### src/rtl/io_pkg.sv
// Shared definitions for the IO bus sequencer: state encoding, counter widths
// and the strobe-length helper.
package io_pkg;

    localparam int unsigned CNT_W = 4;
    // One extra bit so STROBE_CYCLES + SLOW_EXTRA (up to 30) cannot overflow.
    localparam int unsigned LEN_W = CNT_W + 1;

    typedef enum logic [2:0] {
        StIdle,
        StSetup,
        StStrobe,
        StHold,
        StAck
    } state_t;

    function automatic logic [LEN_W-1:0] strobe_len(
        input logic [7:0]       addr,
        input logic [7:0]       slow_base,
        input logic [CNT_W-1:0] strobe,
        input logic [CNT_W-1:0] extra
    );
        strobe_len = {1'b0, strobe} + ((addr >= slow_base) ? {1'b0, extra} : '0);
    endfunction

endpackage

### src/rtl/io_wait_timer.sv
// Loadable down-counter; o_done is high while the count is zero, so loading
// N-1 makes o_done rise in the N-th cycle after the load edge.
module io_wait_timer
    import io_pkg::*;
#(
    parameter int unsigned WIDTH = LEN_W
) (
    input  logic             i_clk,
    input  logic             i_resetn,
    input  logic             i_load,
    input  logic [WIDTH-1:0] i_value,
    output logic             o_done
);

    logic [WIDTH-1:0] count_q;

    always_ff @(posedge i_clk or negedge i_resetn) begin
        if (!i_resetn) begin
            count_q <= '0;
        end else if (i_load) begin
            count_q <= i_value;
        end else if (count_q != '0) begin
            count_q <= count_q - WIDTH'(1);
        end
    end

    assign o_done = (count_q == '0);

endmodule

### src/rtl/io_sequencer.sv
// Single-outstanding IO bus sequencer: turns a level request into a
// setup/strobe/hold peripheral cycle with an address-dependent strobe length.
module io_sequencer
    import io_pkg::*;
#(
    parameter int unsigned SETUP_CYCLES  = 1,
    parameter int unsigned STROBE_CYCLES = 2,
    parameter int unsigned HOLD_CYCLES   = 1,
    parameter logic [7:0]  SLOW_BASE     = 8'h80,
    parameter int unsigned SLOW_EXTRA    = 2
) (
    input  logic       i_clk,
    input  logic       i_resetn,
    input  logic       i_req,
    input  logic       i_write,
    input  logic [7:0] i_address,
    input  logic [7:0] i_wdata,
    output logic       o_ack,
    output logic [7:0] o_rdata,
    output logic       o_busy,
    output logic       o_ioSelect,
    output logic [7:0] o_ioAddress,
    output logic       o_ioNOE,
    output logic       o_ioNWE,
    output logic [7:0] o_bus,
    output logic       o_busDrive,
    input  logic [7:0] i_bus
);

    localparam logic [LEN_W-1:0] SETUP_LOAD = LEN_W'(SETUP_CYCLES) - LEN_W'(1);
    localparam logic [LEN_W-1:0] HOLD_LOAD  = LEN_W'(HOLD_CYCLES) - LEN_W'(1);

    state_t           state_q, state_d;
    logic             write_q;
    logic [7:0]       addr_q, wdata_q, rdata_q;
    logic             accept, capture;
    logic             tmr_load, tmr_done;
    logic [LEN_W-1:0] tmr_value;
    logic [LEN_W-1:0] strobe_load_in, strobe_load_q;

    assign strobe_load_in = strobe_len(i_address, SLOW_BASE, CNT_W'(STROBE_CYCLES),
                                       CNT_W'(SLOW_EXTRA)) - LEN_W'(1);
    assign strobe_load_q  = strobe_len(addr_q, SLOW_BASE, CNT_W'(STROBE_CYCLES),
                                       CNT_W'(SLOW_EXTRA)) - LEN_W'(1);

    io_wait_timer #(
        .WIDTH(LEN_W)
    ) u_timer (
        .i_clk   (i_clk),
        .i_resetn(i_resetn),
        .i_load  (tmr_load),
        .i_value (tmr_value),
        .o_done  (tmr_done)
    );

    always_comb begin
        state_d   = state_q;
        accept    = 1'b0;
        capture   = 1'b0;
        tmr_load  = 1'b0;
        tmr_value = '0;
        unique case (state_q)
            StIdle: begin
                if (i_req) begin
                    accept   = 1'b1;
                    tmr_load = 1'b1;
                    if (SETUP_CYCLES != 0) begin
                        state_d   = StSetup;
                        tmr_value = SETUP_LOAD;
                    end else begin
                        state_d   = StStrobe;
                        tmr_value = strobe_load_in;
                    end
                end
            end
            StSetup: begin
                if (tmr_done) begin
                    state_d   = StStrobe;
                    tmr_load  = 1'b1;
                    tmr_value = strobe_load_q;
                end
            end
            StStrobe: begin
                if (tmr_done) begin
                    capture = !write_q;
                    if (HOLD_CYCLES != 0) begin
                        state_d   = StHold;
                        tmr_load  = 1'b1;
                        tmr_value = HOLD_LOAD;
                    end else begin
                        state_d = StAck;
                    end
                end
            end
            StHold: begin
                if (tmr_done) begin
                    state_d = StAck;
                end
            end
            StAck:   state_d = StIdle;
            default: state_d = StIdle;
        endcase
    end

    always_ff @(posedge i_clk or negedge i_resetn) begin
        if (!i_resetn) begin
            state_q <= StIdle;
            write_q <= 1'b0;
            addr_q  <= '0;
            wdata_q <= '0;
            rdata_q <= '0;
        end else begin
            state_q <= state_d;
            if (accept) begin
                write_q <= i_write;
                addr_q  <= i_address;
                wdata_q <= i_wdata;
            end
            if (capture) begin
                rdata_q <= i_bus;
            end
        end
    end

    // Outputs decode straight from the async-reset state so reset drops strobes at once.
    logic active, strobing;
    assign active   = (state_q == StSetup) || (state_q == StStrobe) || (state_q == StHold);
    assign strobing = (state_q == StStrobe);

    assign o_busy      = (state_q != StIdle);
    assign o_ack       = (state_q == StAck);
    assign o_ioSelect  = active;
    assign o_ioAddress = addr_q;
    assign o_ioNOE     = !(strobing && !write_q);
    assign o_ioNWE     = !(strobing && write_q);
    assign o_busDrive  = active && write_q;
    assign o_bus       = wdata_q;
    assign o_rdata     = rdata_q;

endmodule

### config.mk
export PLATFORM = asap7
export DESIGN_NAME = io_sequencer
export DESIGN_NICKNAME = d
export VERILOG_FILES = /design/src/rtl/io_pkg.sv /design/src/rtl/io_wait_timer.sv /design/src/rtl/io_sequencer.sv
export SDC_FILE = /design/constraint.sdc
export NUM_CORES = 1
export LEC_CHECK = 0
export ABC_AREA = 0
export CORE_MARGIN = 1.5
export CORE_UTILIZATION = 42
export CORNER = TC
export CTS_BUF_LIST = BUFx16f_ASAP7_75t_R
export CTS_CLUSTER_DIAMETER = 50
export DETAILED_ROUTE_END_ITERATION = 12
export DONT_BUFFER_PORTS = 1
export PLACE_DENSITY = 0.58
export RECOVER_POWER = 100
export SYNTH_ARGS = -nofsm -noshare
export SYNTH_HDL_FRONTEND = slang
export SYNTH_SLANG_ARGS = --single-unit
### constraint.sdc
# times in ps, capacitances in fF
create_clock -name i_clk -period 209 [get_ports i_clk]
set_input_delay 31.35 -clock i_clk [delete_from_list [all_inputs] [get_ports i_clk]]
set_output_delay 31.35 -clock i_clk [all_outputs]
set_load 1 [all_outputs]
== Word level (Yosys, flattened, before mapping) ==
Index checks and enable logic that the tools add are counted.

* Input bits: 28
* Latch bits: 0
* Memories: 0
* RAM bits: 0
* Bits in registers: 33
* Memory bits (read-only): 0
* Output and inout port bits: 30

* Shifts and indexed selects: 0
* Magnitude comparators: 1
* Equality and inequality tests: 8
* Divide/modulo/power cells: 0
* Bitwise logic cells: 0
* Add/subtract/negate cells: 3
* Reductions and logical operators: 15
* Multiplexer cells: 16
* $mul: 0

{| class="wikitable"
|+ Operators with widths
! kind !! number
|-
| 2-to-1 mux 5 bit || 4
|-
| 2-to-1 mux 3 bit || 4
|-
| case mux 3 bit (4 select lines) || 1
|-
| >= comparator 8 bit (second input constant) || 1
|-
| != test 2 bit (second input constant) || 4
|-
| == test 3 x 2 -> 1 bit (second input constant) || 2
|-
| logical NOT 5 bit || 1
|-
| 2-to-1 mux 1 bit || 5
|-
| nonzero test 5 bit || 1
|-
| subtractor 5 x 1 -> 5 bit (second input constant) || 1
|-
| AND reduction 4 bit || 1
|-
| subtractor 3 x 1 -> 4 bit (second input constant) || 1
|-
| adder 2 x 2 -> 3 bit (first input constant) || 1
|-
| == test 3 x 1 -> 1 bit (second input constant) || 1
|-
| == test 3 bit (second input constant) || 1
|-
| logical AND 1 bit || 3
|-
| logical NOT 1 bit || 3
|-
| logical NOT 3 bit || 1
|-
| nonzero test 3 bit || 1
|-
| logical OR 1 bit || 2
|-
| 2-to-1 mux 2 bit || 1
|-
| case mux 1 bit (2 select lines) || 1
|-
| nonzero test 2 bit || 1
|-
| OR reduction 2 bit || 1
|}

== Longest topological paths before layout ==
Gate-level depths: netlist (run 1).

* Depth in word-level cells: 7
* Mapped depth: 5
* Depth with buffers taken out: 3

== Cells and area by module ==
From an unflattened synthesis (run 1), not the netlist that was laid out.

* Cell total of the unflattened synthesis: 167
* Area total of the unflattened synthesis: 24.524 um2

{| class="wikitable"
|+ By module, submodules not included
! module !! area an instance (um2) !! cells an instance !! instances
|-
| io_sequencer || 20.120 || 140 || 1
|-
| io_wait_timer || 4.403 || 27 || 1
|}

== Worst setup path before layout (run 1) ==
No wires, ideal clock.

* Path type: register to register
* From: register u_timer.count_q[0]
* To: register rdata_q[4], in the netlist o_rdata[4]
* Setup time: 18.8 ps
* Buffers on the path: 1
* Arrival: 204.1 ps
* Data required time: 190.2 ps
* Cell stages (with the launch flop): 5
* Slack: -13.9 ps
* Path through: DFFASRHQNx1 > AND5x2 > BUFx6f > AND5x1 > AO21x2

* Longest elaborated chain between the ends: 3

{| class="wikitable"
|+ RTL lines
! element !! line !! text
|-
| from (decl) || io_wait_timer.sv:15 || <nowiki>logic [WIDTH-1:0] count_q;</nowiki>
|-
| from (signal assigned) || io_wait_timer.sv:21 || <nowiki>count_q <= i_value;</nowiki>
|-
| from (signal assigned) || io_wait_timer.sv:23 || <nowiki>count_q <= count_q - WIDTH'(1);</nowiki>
|-
| logical NOT 5 bit || io_wait_timer.sv:27 || <nowiki>assign o_done = (count_q == '0);</nowiki>
|-
| 2-to-1 mux 1 bit || io_sequencer.sv:84 || <nowiki>if (tmr_done) begin</nowiki>
|-
| 2-to-1 mux 1 bit || io_sequencer.sv:62 || <nowiki>unique case (state_q)</nowiki>
|-
| to (signal assigned) || io_sequencer.sv:120 || <nowiki>rdata_q <= i_bus;</nowiki>
|-
| to (decl) || io_sequencer.sv:35 || <nowiki>logic [7:0] addr_q, wdata_q, rdata_q;</nowiki>
|}

No other way between the ends.
A chain may end at the register's enable or synchronous reset.

== Worst setup path after layout (run 1) ==
* From: register state_q[0]
* To: output port o_ioNOE

* Longest elaborated chain between the ends: 3

{| class="wikitable"
|+ RTL lines
! element !! line !! text
|-
| from (decl) || io_sequencer.sv:33 || <nowiki>state_t state_q, state_d;</nowiki>
|-
| from (signal assigned) || io_sequencer.sv:107 || <nowiki>state_q <= StIdle;</nowiki>
|-
| from (signal assigned) || io_sequencer.sv:113 || <nowiki>state_q <= state_d;</nowiki>
|-
| == test 3 x 2 -> 1 bit || io_sequencer.sv:128 || <nowiki>assign strobing = (state_q == StStrobe);</nowiki>
|-
| logical AND 1 bit || io_sequencer.sv:134 || <nowiki>assign o_ioNOE = !(strobing && !write_q);</nowiki>
|-
| logical NOT 1 bit || io_sequencer.sv:134 ||
|-
| to (decl) || io_sequencer.sv:23 || <nowiki>output logic o_ioNOE,</nowiki>
|}

No other way between the ends.

==> impl_metrics.toml, run 1 <==
[floorplanning]
placementRows = 27
die-height_um = 10.44
die_area_um2 = 108.9
dieWidth_um = 10.44
core_um2 = 53.93
io_pins = 58
initial_core_util_pct = 43.07

[sta]
setup_viol_count_final = 22
fin_ws_ps = -10.04
worst_pin_slew_ps = 143.2
rsz0062_at_grt = "true"
setup_tns_ps = -103.5
hold_viol_final = 0
finalCritPeriodShare_pct = 104.8
skew_ps = 1.743
fmax_ghz = 4.565
max_slew_margin_pct = 55.25
maxSlewViolCount = 0
post-route-min-period_ps = 219.0

[yosys]
synth.distinct_cells = 27
synth_area_um2 = 23.23
synth_top_cell_by_area = "DFFASRHQNx1"
synth_top_flop_cell = "DFFASRHQNx1"
synth_comb_area_leader = "simple AND/OR/NAND/NOR gates"
yosys.area.top_type_share_pct = 53.86
yosys.area_share.simple_pct = 20.46
ys_seq_area_share_pct = 53.86
ys_ff_latch = 33
synth_compound_area_share_pct = 14.88
avgSynthCellArea_um2 = 0.1470
yosysWarnings = 1
synth_fa_ha_area_share_pct = 0
netlist_instances = 158
synth_xor_area_share_pct = 0.6905
async_reset_ff_share_pct = 100.0
ys_top_cells_by_area = "DFFASRHQNx1 (54%), AO21x1 (8.7%), AND2x2 (6.8%), INVx1 (5.8%), AND5x1 (4.0%)"

[outcome]
status = "finished, violations left"
violations = "setup timing"

[routing]
drt_iter0_drc = 34
drcViolationCount = 0
via_per_inst = 6.018
wire_per_inst_um = 1.903
dr.pass1.iters = 3
dr_total_vias = 1679
routed_wl_um = 531
ant_nets = 0

[critical_path]
worstSetupPathType = "register to primary output"
slowest_stage = "DFFASRHQNx1"
path_cells = "BUFx3 > NAND2x1 > BUFx3 > OR3x1"
worstPathArrival_ps = 188
cp_max_fo = 5
timing.critical_path.mode_cell = "BUFx3"
crit_buf_inv = 2
cp_data_required_time_ps = 178
cp-start-kind = "register"
critPathTopFamily = "flip-flops"
max_stage_delay_ps = 58
worstSetupEndpointType = "primary output"

[clock_tree]
htreeDepth = 2
clk_pin_slew_ps = 10
clock_sinks = 33
cts_buffers = 5
cts_tree = "done"
worstSkewPairLatency_ps = 39
cts-root-buf = "BUFx16f"
clock_path_buffers = 2

[layout]
fin_cells = 279
syn_to_final_growth_pct = 41.87
post-route-util_pct = 61.10
diodes = 0
drive_above_1_share_pct = 38.67
nets = 252
final_cell_mix = "DFFASRHQNx1 (33), TIEHIx1 (33), INVx1 (29)"

[global_route]
grt_overflow = 0
grt_util_all_layers_pct = 5.913
use_m4_pct = 2.645
grt_pass1_wl_um = 809
grtUsagem3_pct = 11.83
top_usage_layer = "M3"
grt_pass1_vias = 1588
grt_use_m2_pct = 10.95
grt_max_degree = 34

[power]
swShare_pct = 33.22
p_per_area_nw_per_um2 = 34150
power_switching_mw = 0.3737
intPower_mw = 0.7514
seq_power_share_pct = 29.2
p_clk_share_pct = 22.1
p_leak_nw = 26.92
ir_drop_v = 0.007503
report.power.total_mw = 1.125
combPwrFrac_pct = 48.7

[placement]
dp_cells = 256
place.gp.congestion = 0.5228
hpwlAfterDp_um = 391.1
io_buffers = 0

[job]
max-cap-violations = 0

[worst_hold_path]
hp-class = "primary input to register"
[timing repair]
action                                  CTS  global route
hold endpoints to repair                 33             0
setup buffers                             5             7
endpoints found under the setup margin   29            36
gates cloned                              0             3
pin swaps                                16             9
hold buffers                              1             0
gates resized for setup                  20            16
[cells in the mapped netlist (3+ instances only)]
library cell / n
DFFASRHQNx1: 33
INVx1: 31
AO21x1: 23
AND2x2: 18
AND5x1: 8
BUFx3: 6
AO21x2: 4
NAND2x1: 4
OA21x2: 4
OR3x1: 4
AND4x2: 3
[layer usage]
metal  up-vias  routed length [um]
M7           -                   0
M4          45                  46
M6           0                   0
M1         617                   -
M3         104                 257
M2         913                 176
M5           0                  51
[final cells by class]
| class | instances | area, um^2 |
|---|---|---|
| timing repair inverter | 1 | 0.08748 |
| tie | 33 | 1.443 |
| multi-input combinational | 84 | 10.34 |
| clock inverter | 3 | 0.1750 |
| clock buffer | 5 | 1.604 |
| inverter | 32 | 1.575 |
| timing repair buffer | 34 | 3.645 |
| sequential | 33 | 12.51 |
| fill | 281 | 20.98 |
| tap | 54 | 1.575 |
[sequential cells by signal (all words and copies together) (netlist names)]
register         cells
o_ioAddress          8
o_rdata              8
o_bus                8
u_timer.count_q      5
write_q              1
state_q              3
[final timing paths]
check	slack [ps]	start	end	cells past startpoint
min in group asynchronous	17	i_resetn	state_q[2]$_DFFE_PN0P_	1
min reg2reg	74	o_rdata[2]$_DFFE_PN0P_	o_rdata[2]$_DFFE_PN0P_	2
max in group asynchronous	162	i_resetn	o_ioAddress[1]$_DFFE_PN0P_	1
max	-10	state_q[0]$_DFFE_PN0P_	o_ioNOE	4
max reg2reg	-5	state_q[2]$_DFFE_PN0P_	o_bus[1]$_DFFE_PN0P_	4
min	10	i_address[0]	o_ioAddress[0]$_DFFE_PN0P_	2
[through the flow]
step	setup slack, ps	cell area (um^2)	hold slack [ps]
after floorplan	-5.385	25.33	10.19
after detailed placement	-8.488	28.14	11.23
after CTS	-15.86	31.41	10.67
after global placement	-6.190	28.14	11.33
after global routing	-16.30	32.95	10.19
final	-10.04	32.95	10.42
[cell families after synthesis]
kind of cell,after synthesis
other cells,1
buf+inv,41
flops,33
simple gates,46
compound gates,36
xor+xnor,1
[power by group through the flow]
stage	logic (mW)	clock network (mW)	registers (mW)
2_1_floorplan	0.338	0	0.337
3_3_place_gp	0.432	0	0.335
3_5_place_dp	0.440	0	0.335
4_1_cts	0.492	0.251	0.334
5_1_grt	0.573	0.256	0.333
6_report	0.548	0.248	0.329
Note: power is estimated with default switching activity, not from simulation.
==> inputs of run 2 (changes only) <==
--- a/config.mk
+++ b/config.mk
@@ -7,14 +7,15 @@
 export LEC_CHECK = 0
 export ABC_AREA = 0
 export CORE_MARGIN = 1.5
-export CORE_UTILIZATION = 42
+export CORE_UTILIZATION = 45
 export CORNER = TC
 export CTS_BUF_LIST = BUFx16f_ASAP7_75t_R
 export CTS_CLUSTER_DIAMETER = 50
 export DETAILED_ROUTE_END_ITERATION = 12
 export DONT_BUFFER_PORTS = 1
-export PLACE_DENSITY = 0.58
+export PLACE_DENSITY = 0.59
 export RECOVER_POWER = 100
+export REMOVE_ABC_BUFFERS = 1
 export SYNTH_ARGS = -nofsm -noshare
 export SYNTH_HDL_FRONTEND = slang
 export SYNTH_SLANG_ARGS = --single-unit
==> constraint.sdc (replaced) <==
# times in ps, capacitances in fF
create_clock -name i_clk -period 250 [get_ports i_clk]
set_input_delay 37.5 -clock i_clk [delete_from_list [all_inputs] [get_ports i_clk]]
set_output_delay 37.5 -clock i_clk [all_outputs]
set_load 1 [all_outputs]
==> impl_metrics.toml, run 2 (synthesized netlist as in run 1, its figures left out) <==
[global_route]
top_usage_layer = "M2"
grt_overflow = 0
grt_max_degree = 34
grtUsagem3_pct = 10.14
grt_pass1_vias = 1473
use_m4_pct = 2.163
grt_use_m2_pct = 12.33
grt_pass1_wl_um = 709
grt_util_all_layers_pct = 5.601

[sta]
setup_tns_ps = 0
rsz0062_at_grt = "false"
post-route-min-period_ps = 237.8
finalCritPeriodShare_pct = 95.11
fmax_ghz = 4.206
worst_pin_slew_ps = 144.9
skew_ps = 2.147
setup_viol_count_final = 0
fin_ws_ps = 12.24
hold_viol_final = 0
maxSlewViolCount = 0
max_slew_margin_pct = 54.71

[routing]
wire_per_inst_um = 1.809
drcViolationCount = 0
dr.pass1.iters = 2
dr_total_vias = 1577
drt_iter0_drc = 26
ant_nets = 0
via_per_inst = 6.283
routed_wl_um = 454

[layout]
nets = 226
multiInputGateArea_um2 = 8.267
fill_cells = 289
syn_to_final_growth_pct = 19.59
diodes = 0
final_cell_mix = "DFFASRHQNx1 (33), TIEHIx1 (33), INVx1 (30)"
post-route-util_pct = 55.51
drive_above_1_share_pct = 26.63
seqCellArea_um2 = 12.51

[floorplanning]
io_pins = 58
dieWidth_um = 10.18
initial_core_util_pct = 46.42
die_area_um2 = 103.7
die-height_um = 10.18
core_um2 = 50.04
placementRows = 26

[critical_path]
worstSetupEndpointType = "primary output"
cp_max_fo = 9
worstPathArrival_ps = 200
timing.rr.start = "u_timer.count_q[1]$_DFFE_PN0P_"
cp-start-kind = "register"
r2r_cells = 3
reg2reg_slack_ps = 17
cp_data_required_time_ps = 213
worstSetupPathType = "register to primary output"
r2r-end = "u_timer.count_q[1]$_DFFE_PN0P_"

[power]
ir_drop_v = 0.005170
p_per_area_nw_per_um2 = 28260
p_leak_nw = 18.56
report.power.total_mw = 0.7850

[job]
max-cap-violations = 0

[clock_tree]
clk_pin_slew_ps = 10
clock_path_buffers = 2
clock_sinks = 33
cts_buffers = 5
worstSkewPairLatency_ps = 40
htreeDepth = 2
cts_tree = "done"
cts-root-buf = "BUFx16f"

[worst_hold_path]
hp-class = "primary input to register"
min_path_cells = 2
hold_end = "o_bus[7]$_DFFE_PN0P_"
min_from = "i_wdata[7]"

[placement]
io_buffers = 0
hpwlAfterDp_um = 350.4
preCtsSetupSlack_ps = 16.93
place.gp.congestion = 0.5344

[outcome]
status = "finished clean"
==> run 2: changes by cell type in the layout (fill, tap and decap cells not counted), sizes merged <==
cell,before,now
BUF,39,15
INV,36,35
AND2,20,19
==> run 2: layout make-up <==
class                           instances  share of cell area, %
Sequential cell                        33                  45.04
Multi-Input combinational cell         83                  29.76
Clock buffer                            5                  5.774
Tap cell                               52                  5.459
Inverter                               32                  5.197
Tie cell                               33                  5.197
Timing Repair Buffer                   10                  2.992
Clock inverter                          3                 0.5774
==> run 2: per-stage QoR <==
| step | cell area [um^2] | cells | hold WS (ps) |
|---|---|---|---|
| floorplan | 23.74 | 181 | 16.34 |
| global placement | 25.95 | 241 | 17.01 |
| detailed placement | 25.95 | 241 | 17.11 |
| CTS | 27.82 | 250 | 17.85 |
| global route | 27.77 | 251 | 17.99 |
| finish | 27.77 | 251 | 18.59 |
==> run 2: worst max-delay path by stage <==
stage                                        start                             end  slack, ps
floorplan                   state_q[1]$_DFFE_PN0P_  u_timer.count_q[1]$_DFFE_PN0P_          5
global placement    u_timer.count_q[1]$_DFFE_PN0P_  u_timer.count_q[1]$_DFFE_PN0P_         24
detailed placement  u_timer.count_q[1]$_DFFE_PN0P_  u_timer.count_q[1]$_DFFE_PN0P_         17
CTS                         state_q[1]$_DFFE_PN0P_                      o_busDrive          2
global route                state_q[2]$_DFFE_PN0P_                          o_busy          7
finish                      state_q[2]$_DFFE_PN0P_                          o_busy         12
==> run 2: where the power goes <==
part	total (mW)	switching [mW]	internal, mW
clock	0.206	0.0653	0.140
combinational	0.295	0.161	0.133
sequential	0.285	0.0365	0.248
==> run 2: layer usage <==
metal / vias to the layer above / routed length (um)
M6: 0 / 0
M1: 564 / -
M5: 0 / 43
M7: - / 0
M3: 117 / 193
M2: 859 / 172
M4: 37 / 44
==> run 2: critical path, cell delays in order (launching register included) <==
cell         delay (ps)
DFFASRHQNx1          78
BUFx2                34
AND2x2               31
NAND2x1              17
==> run 2: what timing repair did <==
item | 4_1_cts | 5_1_grt
hold endpoints to repair | 33 | 0
resized for setup | 2 | 0
pin swaps | 0 | 0
setup buffers | 0 | 1
hold buffers | 1 | 0
setup endpoints to repair | 1 | 1
